`config.mk`:
```
export PLATFORM = ihp-sg13g2
export DESIGN_NAME = uart_tx_ctrl
export DESIGN_NICKNAME = d
export VERILOG_FILES = /design/src/rtl/uart_tx_ctrl.sv
export SDC_FILE = /design/constraint.sdc
export NUM_CORES = 1
export LEC_CHECK = 0
export BUFFER_PORTS_ARGS = -buffer_cell sg13g2_buf_2
export CORE_AREA = 22 22 85 88
export DETAILED_ROUTE_END_ITERATION = 10
export DIE_AREA = 0 0 107 110
export PLACE_DENSITY = 0.73
export SLEW_MARGIN = 20
export SYNTH_ARGS = -nofsm -noshare
export SYNTH_HDL_FRONTEND = slang
export SYNTH_SLANG_ARGS = --single-unit
export TNS_END_PERCENT = 5
```
`constraint.sdc`:
```
create_clock -name clk -period 0.8 [get_ports clk]
set_input_delay 0.12 -clock clk [delete_from_list [all_inputs] [get_ports clk]]
set_output_delay 0.12 -clock clk [all_outputs]
set_load 0.02 [all_outputs]
```
`src/rtl/uart_tx_ctrl.sv`:
```
// UART transmit controller: accepts a byte on valid/ready, loads the downstream
// PISO and paces its shift strobe, framing start/data/parity/stop on txd.
module uart_tx_ctrl #(
  parameter int CLKS_PER_BIT = 16,
  parameter bit PARITY_EN    = 1'b0,
  parameter bit PARITY_ODD   = 1'b0
) (
  input  logic       clk,
  input  logic       rst,
  input  logic [7:0] tx_data,
  input  logic       tx_valid,
  output logic       tx_ready,
  output logic [7:0] piso_din,
  output logic       piso_load,
  output logic       piso_shift,
  input  logic       piso_dout,
  output logic       txd,
  output logic       busy
);

  localparam int CW = (CLKS_PER_BIT > 1) ? $clog2(CLKS_PER_BIT) : 1;
  localparam logic [CW-1:0] CNT_LAST = CW'(CLKS_PER_BIT - 1);

  typedef enum logic [2:0] {
    IDLE,
    START,
    DATA,
    PARITY,
    STOP
  } state_t;

  state_t        state;
  logic [CW-1:0] cnt;
  logic [2:0]    bit_idx;
  logic          parity_bit;
  logic          bit_end;

  assign bit_end = (cnt == CNT_LAST);

  // NOTE: every register here updates with <= so all of them sample the same
  // pre-edge values; mixing in = would make results depend on statement order.
  always_ff @(posedge clk or posedge rst) begin
    if (rst) begin
      state      <= IDLE;
      cnt        <= '0;
      bit_idx    <= '0;
      parity_bit <= 1'b0;
      piso_din   <= '0;
      piso_load  <= 1'b0;
    end else begin
      piso_load <= 1'b0;
      // Baud counter restarts on every state entry, including each new data bit.
      if (state != IDLE) cnt <= bit_end ? '0 : cnt + 1'b1;
      case (state)
        IDLE: begin
          if (tx_valid) begin
            piso_din   <= tx_data;
            piso_load  <= 1'b1;
            parity_bit <= (^tx_data) ^ PARITY_ODD;
            state      <= START;
          end
        end
        START: begin
          if (bit_end) begin
            state   <= DATA;
            bit_idx <= '0;
          end
        end
        DATA: begin
          if (bit_end) begin
            if (bit_idx == 3'd7) state <= PARITY_EN ? PARITY : STOP;
            else                 bit_idx <= bit_idx + 3'd1;
          end
        end
        PARITY: if (bit_end) state <= STOP;
        STOP:   if (bit_end) state <= IDLE;
        default: state <= IDLE;
      endcase
    end
  end

  // The shift leaving START presents bit 0; shifts at the end of bits 0..6
  // present bits 1..7, so the PISO sees exactly eight per frame.
  assign piso_shift = bit_end &&
                      ((state == START) || ((state == DATA) && (bit_idx != 3'd7)));

  assign tx_ready = (state == IDLE);
  assign busy     = ~tx_ready;

  // NOTE: txd gets a default before the case so no path leaves it unassigned,
  // which would otherwise infer a latch.
  always_comb begin
    txd = 1'b1;
    case (state)
      START:   txd = 1'b0;
      DATA:    txd = piso_dout;
      PARITY:  txd = parity_bit;
      default: txd = 1'b1;
    endcase
  end

endmodule

```
==> results.ini <==
[timing]
worst_pin_slew_ps=136
final_hold_viol_count=0
layout_min_cycle_time_ps=1000
report.final.setup_viol=13
drv_fanout=0
fin_skew_ps=7.16
worst_slack_ps=-201
fmax_mhz=999
fin_crit_sh_pct=125
slew_headroom_pct=94.6
slew_violations=0
rsz0062_at_grt=yes

[finish]
drive_gt1_share_pct=37.1
antenna_cells=0
synthToLayoutAreaGrowth_pct=33.3
nets=163
design_area_sq_mm=0.00238
finalNonFillerCells=151

[synth]
synth_top_area_share_pct=54.9
ys_ff_latch=20
syn_nets=105
synth_common_cells=dfrbpq_1, xnor2_1, nand2_1
yosysUniqueCellTypes=22
yosys-top-cells-area=dfrbpq_1, xnor2_1, mux2_1
yosysTopAreaCell=dfrbpq_1
synth.most_common_cell=dfrbpq_1
synth.avg_cell_area_sq_um=19.2
syn-instance-count=93
synthesis.area_sq_mm=0.00179
synth_ff_type=dfrbpq_1
yosysSeqAreaShare_pct=54.9
yosys_warnings=1

[power]
power.share.combinational_pct=38.5
switching_share_pct=27.9
switching_power_w=0.00110
p_seq_share_pct=52.6
leakage_nw=117
power_frac_clock_pct=8.9
ir_worst_vdd_mv=15.8
intPower_w=0.00285
p_per_area_mw_per_mm2=1660

[floorplanning]
fp-row-count=17
initial_core_util_pct=44.2
die_area_sq_mm=0.0118
tapCellCount=0
top_level_ports=25
die_y_um=110
die_x_um=107
core_area_sq_mm=0.00404

[hold_path]
hold_path_class=in -> reg
hp-start=tx_data[6]
hold_depth=2
min_to=piso_din[6]

[placement]
dp.cells=137
hpwl_mm=2.68
place_congestion=0.539
dpl_cell_area_sq_mm=0.00215
numPortBuffers=24

[global_routing]
antenna_found_initial=0
grt_remaining_overflow=0
track_usage_pct=4.52
grt_max_degree=9
grt_pass1_wl_mm=5.65
first_global_vias=845

[worst_setup_path]
arrival_ps=1050
r2r_slack_ps=-200
crit_path_start_kind=register
critPathKind=reg -> reg
crit_path_max_incr_delay_ps=200
critical_path.endpoint_type=register
path_cells=nand4_1 > buf_2 > buf_8 > nor3_2 > a21oi_2 > o21ai_1
cp_slowest_cell=dfrbpq_1
critPathMaxFanout=3
required_ps=850
r2r_cells=6
rr_startpoint=cnt[3]
timing.rr.end=bit_idx[2]

[route]
wire_per_inst_um=23.5
wl_metal4_um=210
num_vias=853
first_iter_violations=93
drc=0
routed_wirelength_mm=3.55
drt-metal2-wl_mm=1.99
routed-wl-metal3_mm=1.36
dr.pass1.iters=4
ant_nets=0
top_layer_used=Metal4
vias_per_cell=5.65

[clock_tree]
cts_tree=built
clk_pin_slew_worst_paths_ps=60
htreeDepth=2
cts_buffers=5
root_buffer=buf_2
hold_buffers=0
numClockSinks=20
cts_buffer_depth=2
insertion_delay_ps=190

[status]
violations=setup timing
outcome=complete, but fails checks

[job]
cap_viol_max_count=0

## worst max-delay path, delay by kind of cell, from the launching register on
kind	cells	cell delay, ps
AND/OR/NAND/NOR	2	270
AO/OA/AOI/OAI	2	210
buffers and inverters	2	200
flip-flops	1	200
## through the flow
step,hold slack (ps),utilization [%],setup TNS [ps],setup slack [ps],power [W]
after floorplan,251,-,-228,-27.8,0.00288
after global placement,274,53.3,-42.7,-18.8,0.00335
after detailed placement,282,53.3,-251,-87.3,0.00339
after CTS,121,57.5,-1000,-166,0.00388
after global routing,113,58.9,-2840,-321,0.00418
final,127,58.9,-1340,-201,0.00395
## cells in the final DEF (no fill, tap or decap), types with 2 or more instances in the layout
master	instances
buf_2	32
buf_1	23
dfrbpq_1	16
xnor2_1	11
mux2_1	8
nand2_1	6
o21ai_1	5
nor2_1	5
buf_8	5
inv_1	4
a21oi_2	4
dfrbpq_2	4
nand3_1	3
nand2_2	3
nand4_1	3
or2_1	3
a21oi_1	3
inv_2	2
buf_4	2
## worst max path at each step
stage          slack, ps    endpoint  depth (start not counted)  startpoint
2_1_floorplan        -30  bit_idx[1]                          5      cnt[1]
3_3_place_gp         -20  bit_idx[1]                          5      cnt[3]
3_5_place_dp         -90  bit_idx[2]                          5      cnt[3]
4_1_cts             -170  piso_shift                          4      cnt[0]
5_1_grt             -320  bit_idx[2]                          6      cnt[3]
6_report            -200  bit_idx[2]                          6      cnt[3]
## sequential cells by signal, indices dropped and copies added, names as in the netlist
register / flops
piso_din: 8
state: 3
cnt: 4
bit_idx: 3
parity_bit: 1
piso_load: 1
## area by class of cell
cell class | instances | area [sq um]
inverter | 6 | 36.3
fill | 221 | 1660
timing repair buffer | 55 | 544
multi-input combinational | 63 | 753
sequential | 20 | 987
clock buffer | 7 | 59.9
## power by group through the flow
stage | sequential, W | combinational (W) | clock (W)
after floorplan | 0.00221 | 0.000664 | 0
after global placement | 0.00208 | 0.00126 | 0
after detailed placement | 0.00210 | 0.00129 | 0
after CTS | 0.00208 | 0.00144 | 0.000366
after global routing | 0.00211 | 0.00166 | 0.000405
final | 0.00208 | 0.00152 | 0.000351
## kinds of logic (layout without fill, tap and decap cells)
kind of cell / Yosys count / in the layout / synth area share [%]
buf+inv: 10 / 68 / 5.59
compound gates: 14 / 14 / 7.52
xor+xnor: 11 / 11 / 8.94
mux: 8 / 8 / 8.13
flops: 20 / 20 / 54.9
simple gates: 30 / 30 / 14.9
## routing by layer
layer,global-route usage (%),vias to the layer above
Metal1,-,447
Metal3,5.99,32
Metal5,0,-
Metal4,0,0
Metal2,12.9,374
## repair_timing
item	CTS	global route
setup buffers	5	2
endpoints found under the hold margin	0	0
resized for setup	15	6
gates cloned	0	0
pin swaps	6	6
setup endpoints to repair	14	23
(Power assumes the default switching activity.)
